## config.mk

```make
export PLATFORM = asap7
export DESIGN_NAME = ifu_fetch_flat
export DESIGN_NICKNAME = d
export VERILOG_FILES = /design/src/rtl/ifu_fetch_pkg.sv /design/src/rtl/ifu_fetch_if.sv /design/src/rtl/stl_reg.sv /design/src/rtl/ifu_fetch.sv /design/src/flat_wrapper.sv
export SDC_FILE = /design/constraint.sdc
export NUM_CORES = 1
export LEC_CHECK = 0
export ABC_CLOCK_PERIOD_IN_PS = 565
export BUFFER_PORTS_ARGS = -buffer_cell BUFx2_ASAP7_75t_R
export CAP_MARGIN = 10
export CELL_PAD_IN_SITES_DETAIL_PLACEMENT = 0
export CELL_PAD_IN_SITES_GLOBAL_PLACEMENT = 1
export CORE_ASPECT_RATIO = 0.5
export CORE_UTILIZATION = 43
export CORNER = TC
export DETAILED_ROUTE_END_ITERATION = 12
export PLACE_DENSITY = 0.95
export SETUP_SLACK_MARGIN = 5.0
export SYNTH_ARGS = -nofsm -noshare
export SYNTH_HDL_FRONTEND = slang
export SYNTH_HIERARCHICAL = 1
export SYNTH_MINIMUM_KEEP_SIZE = 0
export SYNTH_SLANG_ARGS = --single-unit
```

## constraint.sdc

```tcl
# times in ps, capacitances in fF
create_clock -name i_clk -period 565 [get_ports i_clk]
set_input_delay 56.5 -clock i_clk [delete_from_list [all_inputs] [get_ports i_clk]]
set_output_delay 56.5 -clock i_clk [all_outputs]
set_load 2 [all_outputs]
```

## src/rtl/ifu_fetch_pkg.sv

```systemverilog
// Shared definitions for the instruction fetch unit: state encoding, error codes,
// bus response codes and the alignment helper.
package ifu_fetch_pkg;

    localparam int CPU_WIDTH = 32;

    localparam logic [1:0] ST_IDLE = 2'd0;
    localparam logic [1:0] ST_ADDR = 2'd1;
    localparam logic [1:0] ST_DATA = 2'd2;
    localparam logic [1:0] ST_OUT  = 2'd3;

    typedef enum logic [1:0] {
        S_IDLE = ST_IDLE,
        S_ADDR = ST_ADDR,
        S_DATA = ST_DATA,
        S_OUT  = ST_OUT
    } fetch_state_e;

    localparam logic [1:0] ERR_NONE     = 2'b00;
    localparam logic [1:0] ERR_MISALIGN = 2'b01;
    localparam logic [1:0] ERR_BUS      = 2'b10;

    localparam logic [1:0] RRESP_OKAY = 2'b00;

    function automatic logic is_aligned(input logic [CPU_WIDTH-1:0] pc);
        return (pc[1:0] == 2'b00);
    endfunction

endpackage

```

## src/rtl/ifu_fetch_if.sv

```systemverilog
// Bundle of the PC-stage, AR/R read channel and decode-stage signals of ifu_fetch.
// The master modport is the fetch unit's view; the slave modport is its environment.
interface ifu_fetch_if #(
    parameter int CNT_W = 32
) ();
    import ifu_fetch_pkg::*;

    logic [CPU_WIDTH-1:0] i_pc;
    logic                 i_fetch_en;
    logic [CPU_WIDTH-1:0] o_araddr;
    logic                 o_arvalid;
    logic                 i_arready;
    logic [31:0]          i_rdata;
    logic [1:0]           i_rresp;
    logic                 i_rvalid;
    logic                 o_rready;
    logic [31:0]          o_inst;
    logic [CPU_WIDTH-1:0] o_inst_pc;
    logic [1:0]           o_inst_err;
    logic                 o_inst_valid;
    logic                 i_inst_ready;
    logic                 o_pc_wen;
    logic [CNT_W-1:0]     o_fetch_cnt;

    modport master (
        input  i_pc, i_fetch_en, i_arready, i_rdata, i_rresp, i_rvalid, i_inst_ready,
        output o_araddr, o_arvalid, o_rready, o_inst, o_inst_pc, o_inst_err,
               o_inst_valid, o_pc_wen, o_fetch_cnt
    );

    modport slave (
        output i_pc, i_fetch_en, i_arready, i_rdata, i_rresp, i_rvalid, i_inst_ready,
        input  o_araddr, o_arvalid, o_rready, o_inst, o_inst_pc, o_inst_err,
               o_inst_valid, o_pc_wen, o_fetch_cnt
    );

endinterface

```

## src/rtl/stl_reg.sv

```systemverilog
// Generic enabled register with synchronous active-high reset to a parameterised value.
module stl_reg #(
    parameter int           W       = 32,
    parameter logic [W-1:0] RST_VAL = '0
) (
    input  logic         i_clk,
    input  logic         i_rst,
    input  logic         i_en,
    input  logic [W-1:0] i_d,
    output logic [W-1:0] o_q
);

    always_ff @(posedge i_clk) begin
        if (i_rst) begin
            o_q <= RST_VAL;
        end else if (i_en) begin
            o_q <= i_d;
        end
    end

endmodule

```

## src/rtl/ifu_fetch.sv

```systemverilog
// Instruction fetch master: samples the PC, performs one AR/R read and presents the
// instruction, its PC and an error code to decode over a valid/ready handshake.
module ifu_fetch
    import ifu_fetch_pkg::*;
#(
    parameter logic [CPU_WIDTH-1:0] RESET_PC = 32'h8000_0000,
    parameter int                   CNT_W    = 32
) (
    input logic         i_clk,
    input logic         i_rst,
    ifu_fetch_if.master bus
);

    fetch_state_e         state_reg;
    logic                 aligned;
    logic                 pc_en;
    logic                 inst_en;
    logic                 handshake;
    logic [CPU_WIDTH-1:0] pc_q;
    logic [31:0]          inst_next;
    logic [31:0]          inst_q;
    logic [1:0]           err_next;
    logic [1:0]           err_q;
    logic [CNT_W-1:0]     cnt_next;
    logic [CNT_W-1:0]     cnt_q;

    assign aligned   = is_aligned(bus.i_pc);
    assign pc_en     = (state_reg == S_IDLE) && bus.i_fetch_en;
    assign handshake = (state_reg == S_OUT) && bus.i_inst_ready;
    // A misaligned PC produces its result directly from IDLE, without touching the bus.
    assign inst_en   = (pc_en && !aligned) || ((state_reg == S_DATA) && bus.i_rvalid);
    assign cnt_next  = cnt_q + CNT_W'(1);

    always_comb begin
        inst_next = '0;
        err_next  = ERR_MISALIGN;
        if (state_reg == S_DATA) begin
            if (bus.i_rresp == RRESP_OKAY) begin
                inst_next = bus.i_rdata;
                err_next  = ERR_NONE;
            end else begin
                err_next  = ERR_BUS;
            end
        end
    end

    always_ff @(posedge i_clk) begin
        if (i_rst) begin
            state_reg <= S_IDLE;
        end else begin
            case (state_reg)
                S_IDLE: if (bus.i_fetch_en) state_reg <= aligned ? S_ADDR : S_OUT;
                S_ADDR: if (bus.i_arready)  state_reg <= S_DATA;
                S_DATA: if (bus.i_rvalid)   state_reg <= S_OUT;
                S_OUT:  if (bus.i_inst_ready) state_reg <= S_IDLE;
                default: state_reg <= S_IDLE;
            endcase
        end
    end

    stl_reg #(.W(CPU_WIDTH), .RST_VAL(RESET_PC)) u_pc_reg (
        .i_clk(i_clk), .i_rst(i_rst), .i_en(pc_en), .i_d(bus.i_pc), .o_q(pc_q)
    );

    stl_reg #(.W(32), .RST_VAL(32'h0)) u_inst_reg (
        .i_clk(i_clk), .i_rst(i_rst), .i_en(inst_en), .i_d(inst_next), .o_q(inst_q)
    );

    stl_reg #(.W(2), .RST_VAL(ERR_NONE)) u_err_reg (
        .i_clk(i_clk), .i_rst(i_rst), .i_en(inst_en), .i_d(err_next), .o_q(err_q)
    );

    stl_reg #(.W(CNT_W), .RST_VAL('0)) u_cnt_reg (
        .i_clk(i_clk), .i_rst(i_rst), .i_en(handshake), .i_d(cnt_next), .o_q(cnt_q)
    );

    assign bus.o_araddr     = pc_q;
    assign bus.o_inst_pc    = pc_q;
    assign bus.o_inst       = inst_q;
    assign bus.o_inst_err   = err_q;
    assign bus.o_fetch_cnt  = cnt_q;
    assign bus.o_arvalid    = (state_reg == S_ADDR);
    assign bus.o_rready     = (state_reg == S_DATA);
    assign bus.o_inst_valid = (state_reg == S_OUT);
    assign bus.o_pc_wen     = handshake;

endmodule

```

## src/flat_wrapper.sv

```systemverilog
// flat-port wrapper written by rule: the top's interface ports become plain ports
module ifu_fetch_flat import ifu_fetch_pkg::*;
#(
    parameter logic [CPU_WIDTH-1:0] RESET_PC = 32'h8000_0000,
    parameter int                   CNT_W    = 32
)
  (i_clk, i_rst, bus_i_pc, bus_i_fetch_en, bus_i_arready, bus_i_rdata, bus_i_rresp, bus_i_rvalid, bus_i_inst_ready, bus_o_araddr, bus_o_arvalid, bus_o_rready, bus_o_inst, bus_o_inst_pc, bus_o_inst_err, bus_o_inst_valid, bus_o_pc_wen, bus_o_fetch_cnt);
  ifu_fetch_if #(.CNT_W(CNT_W)) bus_i ();
  input logic i_clk;
  input logic i_rst;
  input wire logic [$bits(bus_i.i_pc)-1:0] bus_i_pc;
  input wire logic [$bits(bus_i.i_fetch_en)-1:0] bus_i_fetch_en;
  input wire logic [$bits(bus_i.i_arready)-1:0] bus_i_arready;
  input wire logic [$bits(bus_i.i_rdata)-1:0] bus_i_rdata;
  input wire logic [$bits(bus_i.i_rresp)-1:0] bus_i_rresp;
  input wire logic [$bits(bus_i.i_rvalid)-1:0] bus_i_rvalid;
  input wire logic [$bits(bus_i.i_inst_ready)-1:0] bus_i_inst_ready;
  output wire logic [$bits(bus_i.o_araddr)-1:0] bus_o_araddr;
  output wire logic [$bits(bus_i.o_arvalid)-1:0] bus_o_arvalid;
  output wire logic [$bits(bus_i.o_rready)-1:0] bus_o_rready;
  output wire logic [$bits(bus_i.o_inst)-1:0] bus_o_inst;
  output wire logic [$bits(bus_i.o_inst_pc)-1:0] bus_o_inst_pc;
  output wire logic [$bits(bus_i.o_inst_err)-1:0] bus_o_inst_err;
  output wire logic [$bits(bus_i.o_inst_valid)-1:0] bus_o_inst_valid;
  output wire logic [$bits(bus_i.o_pc_wen)-1:0] bus_o_pc_wen;
  output wire logic [$bits(bus_i.o_fetch_cnt)-1:0] bus_o_fetch_cnt;
  assign bus_i.i_pc = bus_i_pc;
  assign bus_i.i_fetch_en = bus_i_fetch_en;
  assign bus_i.i_arready = bus_i_arready;
  assign bus_i.i_rdata = bus_i_rdata;
  assign bus_i.i_rresp = bus_i_rresp;
  assign bus_i.i_rvalid = bus_i_rvalid;
  assign bus_i.i_inst_ready = bus_i_inst_ready;
  assign bus_o_araddr = bus_i.o_araddr;
  assign bus_o_arvalid = bus_i.o_arvalid;
  assign bus_o_rready = bus_i.o_rready;
  assign bus_o_inst = bus_i.o_inst;
  assign bus_o_inst_pc = bus_i.o_inst_pc;
  assign bus_o_inst_err = bus_i.o_inst_err;
  assign bus_o_inst_valid = bus_i.o_inst_valid;
  assign bus_o_pc_wen = bus_i.o_pc_wen;
  assign bus_o_fetch_cnt = bus_i.o_fetch_cnt;
  ifu_fetch #(.RESET_PC(RESET_PC), .CNT_W(CNT_W)) u_core (.i_clk(i_clk), .i_rst(i_rst), .bus(bus_i));
endmodule
```

### After elaboration in Yosys (flattened, before gate mapping)

Cells that the tools add are included.

* bits in registers: 100
* latch bits: 0
* RAM bits: 0
* ROM bits: 0
* input port bits: 72
* output and inout port bits: 134
* word-level logic and storage cells: 33
* memories kept: 0

* $add $sub $neg: 1
* $mul: 0
* divide/modulo/power cells: 0
* order comparisons: 0
* eq/ne operators: 7
* shift operators: 0
* multiplexer cells: 10
* bitwise logic cells: 0
* reductions and logical operators: 10

Operators with widths (count)
* 2-to-1 mux 32 bit: 2
* adder 32 x 1 -> 32 bit (second input constant): 1
* 2-to-1 mux 2 bit: 7
* inequality test 2 bit (second input constant): 4
* one-hot mux 2 bit (4 select lines): 1
* zero test 2 bit: 3
* == test 2 bit (second input constant): 2
* logical AND 1 bit: 4
* AND reduction 4 bit: 1
* == test 2 x 1 -> 1 bit (second input constant): 1
* zero test 1 bit: 1
* logical OR 1 bit: 1

### Depth between registers and ports, before layout

Gate-level depths: netlist (run 1).

* word-level depth: 4
* mapped depth: 8
* mapped depth without buffers: 7

### Modules after synthesis

The synthesis (run 1) kept the hierarchy.

Modules (own cells, without submodules)
* stl_reg (u_core.u_cnt_reg ...): times used 2, cells each 171, area an instance 22.016 um^2, sequential area each 9.331 um^2
* stl_reg (u_core.u_pc_reg): times used 1, cells each 140, area an instance 18.342 um^2, sequential area each 9.331 um^2
* ifu_fetch: times used 1, cells each 175, area an instance 18.065 um^2, sequential area each 0.583 um^2
* stl_reg (u_core.u_err_reg): times used 1, cells each 10, area an instance 1.254 um^2, sequential area each 0.583 um^2

### Worst setup path after synthesis (run 1)

OpenSTA, ideal clock, no wires.

* path type: register to register
* start point: register u_core.u_cnt_reg.o_q[0]
* end point: register u_core.u_cnt_reg.o_q[28]
* library setup time: 21.3 ps
* data arrival time: 280.9 ps
* data required time: 543.7 ps
* slack: 262.9 ps
* stages on the path, launching flop included: 9
* buffers on the path: 1
* period minus slack after synthesis: 302.1 ps
* path through: DFFHQNx1 -> INVx1 -> AND4x1 -> BUFx6f -> AND4x2 -> AND5x1 -> XOR2x1 -> NAND2x1 -> AOI21x1

* cells in the longest elaborated chain, start to end: 1

Ends and longest elaborated chain
* start, declared: RTL line stl_reg.sv:10 `output logic [W-1:0] o_q`
* start signal, assigned: RTL line stl_reg.sv:17 `o_q <= i_d;`
* adder 32 x 1 -> 32 bit: RTL line ifu_fetch.sv:32 `assign cnt_next = cnt_q + CNT_W'(1);`
* named net u_core.cnt_next[28]: RTL line ifu_fetch.sv:24 `logic [CNT_W-1:0] cnt_next;`

The timed path passes the listed nets, and every way through them passes these cells.
A chain may end at the register's enable or synchronous reset.

### Final worst setup path (run 1)

* start point: register u_core.state_reg[1]
* end point: register u_core.u_inst_reg.o_q[4]

* elaborated cells between the ends (all ways): 7
* those cells by class: 1 x eq/ne; 1 x mux; 5 x reduce/logical

RTL lines
* start, declared: RTL line ifu_fetch.sv:14 `fetch_state_e state_reg;`
* start signal, assigned: RTL line ifu_fetch.sv:52 `S_IDLE: if (bus.i_fetch_en) state_reg <= aligned ? S_ADDR : S_OUT;`
* == test 2 bit: RTL line ifu_fetch.sv:37 `if (state_reg == S_DATA) begin`
* 2-to-1 mux 32 bit: RTL line ifu_fetch.sv:37
* named net u_core.inst_next[4]: RTL line ifu_fetch.sv:20 `logic [31:0] inst_next;`
* end signal, assigned: RTL line stl_reg.sv:17
* end, declared: RTL line stl_reg.sv:10

The timed path passes the listed nets, and every way through them passes these cells.

==> impl_metrics.env, run 1 <==
export IMPL_path_buf_inv=1
export IMPL_leakage_nw=94.2
export IMPL_htree_levels=3
export IMPL_ctsHoldBuffers=0
export IMPL_final_setup_viol_count=0
export IMPL_relSlewSlack=0.347
export IMPL_drt_wl_total_um=1580
export IMPL_design_area_um2=93.7
export IMPL_cp_start_kind="flop"
export IMPL_grt_overflow_total=0
export IMPL_synthCells=667
export IMPL_criticalPathCategory="reg2reg"
export IMPL_synthTopCellsByArea="DFFHQNx1 36%, NAND2x1 11%, AOI21x1 9.4%"
export IMPL_cts_made_buffers=9
export IMPL_vias_per_cell=6.40
export IMPL_die_area_um2=252
export IMPL_finalCoreUtilization=0.510
export IMPL_routedWlPerCell_um=1.77
export IMPL_worst_ep_required_time_ps=616
export IMPL_portBuffers=205
export IMPL_hold_viol=0
export IMPL_holdWs_ps=16.1
export IMPL_synth_area_um2=81.7
export IMPL_max_freq_mhz=2990
export IMPL_diodes=0
export IMPL_clock_skew_ps=4.43
export IMPL_grt_pass1_wl_um=2540
export IMPL_max_vdd_ir_drop_mv=1.73
export IMPL_reg_top3="u_core/u_cnt_reg/o_q (32), u_core/u_inst_reg/o_q (32), u_core/u_pc_reg/o_q (32)"
export IMPL_ys_flop_type="DFFHQNx1"
export IMPL_die_x_um=21.5
export IMPL_cp_top_family="simple AND/OR/NAND/NOR gates"
export IMPL_maxCapViolCount=0
export IMPL_crit_fanout=32
export IMPL_crit_top_cell="AND2x2"
export IMPL_start_util=0.445
export IMPL_area_growth_syn_to_layout_pct=14.7
export IMPL_status="completed"
export IMPL_cts_root_buf="BUFx4"
export IMPL_period_minus_slack_ps=334
export IMPL_place_hpwl_um=1200
export IMPL_clk_pin_slew_ps=31
export IMPL_grt_usage=0.0763
export IMPL_path_cells="INVx1 -> AND2x2 -> AND3x1 -> AND2x2 -> NAND2x1 -> AOI21x1"
export IMPL_yosysTopAreaCellShare=0.357
export IMPL_power_density_nw_per_um2=4870
export IMPL_ys_warn_count=37
export IMPL_synth_seq_cells=100
export IMPL_antenna_left=0
export IMPL_rsz0062_at_grt="no"
export IMPL_cts_tree="built"
export IMPL_placed_cell_area_um2=91.7
export IMPL_cp_slowest_cell="AND3x1"
export IMPL_worst_pin_slew_ps=209
export IMPL_drive_gt1_frac=0.484
export IMPL_clock_sinks=100
export IMPL_async_flop_share=0
export IMPL_period_share=0.592
export IMPL_clockBufferDepth=2
export IMPL_std_cell_rows=35
export IMPL_fin_tns_setup_ps=0
export IMPL_synthesis_nets=739
export IMPL_grt_max_degree=65
export IMPL_core_um2=184
export IMPL_gp_congestion=0.571
export IMPL_grt_pass1_vias=5608
export IMPL_report_final_slew_viol_count=0
export IMPL_fin_nets=890
export IMPL_die_y_um=11.7
export IMPL_yosysTopAreaCell="DFFHQNx1"
export IMPL_vias=5715
export IMPL_postCtsSetupBuffers=0
export IMPL_ios=206
export IMPL_drc=0
export IMPL_firstDrtPassIters=4
export IMPL_avgSynthCellArea_um2=0.122
export IMPL_clk_latency_ps=66
export IMPL_synth_distinct_cells=26
export IMPL_min_path_type="in2reg"
export IMPL_drtIter0Drc=104
export IMPL_slowest_delay_ps=105
export IMPL_endpoint_kind="flop"
export IMPL_crit_arrival_ps=386
export IMPL_cts_resized_gates=0
export IMPL_ys_seq_area_frac=0.357
-- metal layers --
metal | wire length, um | GRT usage | share of wire | vias to the layer above
M1 | - | - | - | 2335
M2 | 570 | 0.151 | 0.36 | 2889
M3 | 721 | 0.149 | 0.46 | 328
M4 | 140 | 0.0377 | 0.089 | 163
M5 | 144 | 0.0385 | 0.091 | 0
M6 | 0 | 0 | 0 | 0
M7 | 0 | 0 | 0 | -
-- placed cells by master (no fill, tap or decap), drive strengths merged --
cell	count
OR2	67
NAND2	105
AND2	38
AO32	1
NOR2	1
AOI21	66
AND3	14
DFFHQN	100
AND4	17
XOR2	27
OA21	3
AO21	2
BUF	221
AND5	10
OR4	1
INV	114
XNOR2	4
OA211	32
-- cell type report --
cell class	instances	area, um^2
inverters	111	4.91
well taps	70	2.04
fillers	969	90.0
repair buffers	208	15.3
clock inverters	3	0.306
clock buffers	13	1.71
multi-input cells	388	40.3
flip-flops and latches	100	29.2
-- kinds of logic after synthesis --
| family | synth area share |
|---|---|
| XOR/XNOR | 0.0621 |
| AND/OR/NAND/NOR | 0.284 |
| AO/OA/AOI/OAI | 0.147 |
| flip-flops | 0.357 |
| buffers and inverters | 0.150 |
-- final timing paths --
kind | from | endpoint | slack [ps] | depth (start not counted)
setup reg to reg | u_core/state_reg[1]$_SDFFE_PP0P_ | u_core/u_inst_reg/o_q[4]$_SDFFE_PP0P_ | 231 | 6
setup / recovery | u_core/state_reg[1]$_SDFFE_PP0P_ | u_core/u_inst_reg/o_q[4]$_SDFFE_PP0P_ | 231 | 6
hold / removal | bus_i_pc[10] | u_core/u_pc_reg/o_q[10]$_SDFFE_PP0P_ | 16 | 2
hold reg to reg | u_core/u_cnt_reg/o_q[15]$_SDFFE_PP0P_ | u_core/u_cnt_reg/o_q[15]$_SDFFE_PP0P_ | 66 | 2
-- metrics by stage --
stage,worst slack [ps],power (W),cells
6_report,231,0.000456,893
5_1_grt,208,0.000470,893
4_1_cts,227,0.000460,893
3_5_place_dp,235,0.000332,877
3_3_place_gp,238,0.000331,877
2_1_floorplan,263,0.000320,667
-- power by group --
part,switching (W),internal [W]
clock,0.0000741,0.0000606
sequential,0.00000707,0.000222
combinational,0.0000515,0.0000407
total,0.000133,0.000324
-- Yosys cell counts, drive strengths merged (4+ instances only) --
library cell  count
AOI21            66
DFFHQN          100
INV             111
XOR2             27
AND3             14
OR2              67
NAND2           105
XNOR2             4
AND4             17
AND5             10
OA211            32
BUF              68
AND2             38
Note: power is estimated with default switching activity, not from simulation.
==> run 2, diff against run 1 <==
--- a/config.mk
+++ b/config.mk
@@ -5,16 +5,16 @@
 export SDC_FILE = /design/constraint.sdc
 export NUM_CORES = 1
 export LEC_CHECK = 0
-export ABC_CLOCK_PERIOD_IN_PS = 565
+export ABC_CLOCK_PERIOD_IN_PS = 270
 export BUFFER_PORTS_ARGS = -buffer_cell BUFx2_ASAP7_75t_R
 export CAP_MARGIN = 10
 export CELL_PAD_IN_SITES_DETAIL_PLACEMENT = 0
 export CELL_PAD_IN_SITES_GLOBAL_PLACEMENT = 1
 export CORE_ASPECT_RATIO = 0.5
-export CORE_UTILIZATION = 43
+export CORE_UTILIZATION = 36
 export CORNER = TC
 export DETAILED_ROUTE_END_ITERATION = 12
-export PLACE_DENSITY = 0.95
+export PLACE_DENSITY = 0.87
 export SETUP_SLACK_MARGIN = 5.0
 export SYNTH_ARGS = -nofsm -noshare
 export SYNTH_HDL_FRONTEND = slang
==> constraint.sdc (replaced) <==
# times in ps, capacitances in fF
create_clock -name i_clk -period 270 [get_ports i_clk]
set_input_delay 27 -clock i_clk [delete_from_list [all_inputs] [get_ports i_clk]]
set_output_delay 27 -clock i_clk [all_outputs]
set_load 2 [all_outputs]
==> impl_metrics.env, run 2 (synthesized netlist as in run 1, its figures left out) <==
export IMPL_clk_pin_slew_ps=20
export IMPL_core_um2=224
export IMPL_grt_overflow_total=0
export IMPL_reg_top3="u_core/u_cnt_reg/o_q (32), u_core/u_inst_reg/o_q (32), u_core/u_pc_reg/o_q (32)"
export IMPL_power_density_nw_per_um2=10800
export IMPL_criticalPathCategory="reg2reg"
export IMPL_vias_per_cell=6.18
export IMPL_antenna_left=0
export IMPL_portBuffers=205
export IMPL_layout_commonest_cell="BUFx2"
export IMPL_crit_start="u_core/u_cnt_reg/o_q[9]$_SDFFE_PP0P_"
export IMPL_routedWlPerCell_um=1.72
export IMPL_cp_slowest_cell="DFFHQNx1"
export IMPL_clk_latency_ps=56
export IMPL_rr_endpoint="u_core/u_cnt_reg/o_q[21]$_SDFFE_PP0P_"
export IMPL_drtIter0Drc=90
export IMPL_fin_nets=972
export IMPL_max_vdd_ir_drop_mv=4.71
export IMPL_final_setup_viol_count=7
export IMPL_start_util=0.365
export IMPL_grt_pass1_wl_um=2750
export IMPL_fillerInstances=1108
export IMPL_vias=6077
export IMPL_period_minus_slack_ps=282
export IMPL_gp_congestion=0.550
export IMPL_violations="setup timing"
export IMPL_status="finished, violations left"
export IMPL_m4_length_um=139
export IMPL_seq_area_um2=29.2
export IMPL_rr_worst_depth=7
export IMPL_reg2reg_from="u_core/u_cnt_reg/o_q[9]$_SDFFE_PP0P_"
export IMPL_drt_wl_total_um=1690
export IMPL_path_depth=7
export IMPL_place_hpwl_um=1320
export IMPL_grt_max_degree=50
export IMPL_placed_cell_area_um2=96.8
export IMPL_endpoint_kind="flop"
export IMPL_std_cell_rows=39
export IMPL_crit_fanout=7
export IMPL_path_cells="INVx1 -> AND4x2 -> AND4x2 -> AND5x1 -> XOR2x1 -> NAND2x1 -> AOI21x1"
export IMPL_clockBufferDepth=2
export IMPL_regToRegSetupSlack_ps=-12
export IMPL_cts_made_buffers=9
export IMPL_die_area_um2=295
export IMPL_design_area_um2=104
export IMPL_drc=0
export IMPL_die_x_um=23.3
export IMPL_worst_pin_slew_ps=230
export IMPL_drive_gt1_frac=0.548
export IMPL_maxCapViolCount=0
export IMPL_ios=206
export IMPL_crit_arrival_ps=320
export IMPL_die_y_um=12.7
export IMPL_diodes=0
export IMPL_grt_pass1_vias=6205
export IMPL_firstDrtPassIters=3
export IMPL_cts_tree="built"
export IMPL_worst_ep_required_time_ps=308
export IMPL_relSlewSlack=0.281
export IMPL_path_buf_inv=1
export IMPL_multiInputGateArea_um2=40.9
export IMPL_clock_sinks=100
export IMPL_cp_top_family="simple AND/OR/NAND/NOR gates"
export IMPL_hold_viol=0
export IMPL_finalCoreUtilization=0.463
export IMPL_period_share=1.04
export IMPL_post_place_ws_ps=-4.23
export IMPL_rsz0062_at_grt="yes"
export IMPL_cp_start_kind="flop"
export IMPL_clock_skew_ps=3.93
export IMPL_area_growth_syn_to_layout_pct=26.8
export IMPL_crit_top_cell="AND4x2"
export IMPL_wl_m3_um=812
export IMPL_report_final_slew_viol_count=0
export IMPL_worst_slack_ps=-11.9
export IMPL_htree_levels=3
export IMPL_slowest_delay_ps=55
export IMPL_drt_m2_wl_um=603
export IMPL_crit_end="u_core/u_cnt_reg/o_q[21]$_SDFFE_PP0P_"
export IMPL_max_freq_mhz=3550
export IMPL_final_cell_mix="233 x BUFx2, 104 x NAND2x1, 100 x INVx1, 100 x DFFHQNx1, 66 x AOI21x1"
export IMPL_cts_root_buf="BUFx8"
export IMPL_grt_usage=0.0710
export IMPL_min_path_type="in2reg"
export IMPL_leakage_nw=111
[run 2: cell count changes in the layout (fill, tap and decap cells not counted), moves of 8 or more]
cell    previous run  this run
INVx2              0        10
BUFx3              3        46
INVx1            110       100
BUFx4              9         0
BUFx6f             1         9
BUFx8              0         9
BUFx2            206       233
[run 2: worst min-delay path by stage]
stage / startpoint / end / slack (ps) / cells past startpoint
floorplan: i_rst / u_core/u_err_reg/o_q[0]$_SDFFE_PP0P_ / 22 / 1
global placement: bus_i_pc[4] / u_core/u_pc_reg/o_q[4]$_SDFFE_PP0P_ / 62 / 2
detailed placement: bus_i_pc[2] / u_core/u_pc_reg/o_q[2]$_SDFFE_PP0P_ / 63 / 2
CTS: bus_i_pc[1] / u_core/u_pc_reg/o_q[1]$_SDFFE_PP0P_ / 3 / 2
global route: bus_i_pc[1] / u_core/u_pc_reg/o_q[1]$_SDFFE_PP0P_ / 2 / 2
finish: bus_i_pc[1] / u_core/u_pc_reg/o_q[1]$_SDFFE_PP0P_ / 6 / 2
[run 2: area by class of cell]
class	instances	area share
sequential	100	0.281
clock buffer	15	0.0321
multi-input combinational	388	0.394
tap	78	0.0220
clock inverter	1	0.000985
timing repair buffer	290	0.220
inverter	111	0.0488
[run 2: what timing repair did]
action | 4_1_cts | 5_1_grt
pin swaps | 10 | 17
setup buffers | 4 | 3
cloned | 0 | 0
hold buffers | 29 | 0
gates resized for setup | 6 | 7
endpoints found under the setup margin | 17 | 44
endpoints found under the hold margin | 29 | 0
[run 2: worst register-to-register path: cells and delay by family, from the launching register on]
kind	cells	stage delay, ps
AO/OA/AOI/OAI	1	12
XOR/XNOR	1	25
buffers and inverters	1	16
flip-flops	1	55
AND/OR/NAND/NOR	4	156
[run 2: report_power, final]
group	leakage, nW	switching (W)	internal, W
logic	84.2	0.000115	0.000106
clock network	5.01	0.000162	0.000255
registers	22.1	0.0000134	0.000467
[run 2: per-layer routing]
| layer | GRT usage | vias up |
|---|---|---|
| M6 | 0 | 2 |
| M7 | 0 | - |
| M1 | - | 2497 |
| M4 | 0.0315 | 170 |
| M3 | 0.141 | 334 |
| M5 | 0.0359 | 2 |
| M2 | 0.141 | 3072 |
[run 2: per-stage QoR]
| stage | hold WS [ps] | power, W | cells | TNS [ps] |
|---|---|---|---|---|
| final | 5.64 | 0.00112 | 983 | -63.7 |
| after CTS | 2.76 | 0.00112 | 980 | -42.3 |
| after global placement | 62.4 | 0.000706 | 931 | -7.85 |
| after global routing | 1.93 | 0.00115 | 983 | -128 |
| after detailed placement | 62.5 | 0.000707 | 931 | -19.9 |
| after floorplan | 21.7 | 0.000670 | 667 | -174 |
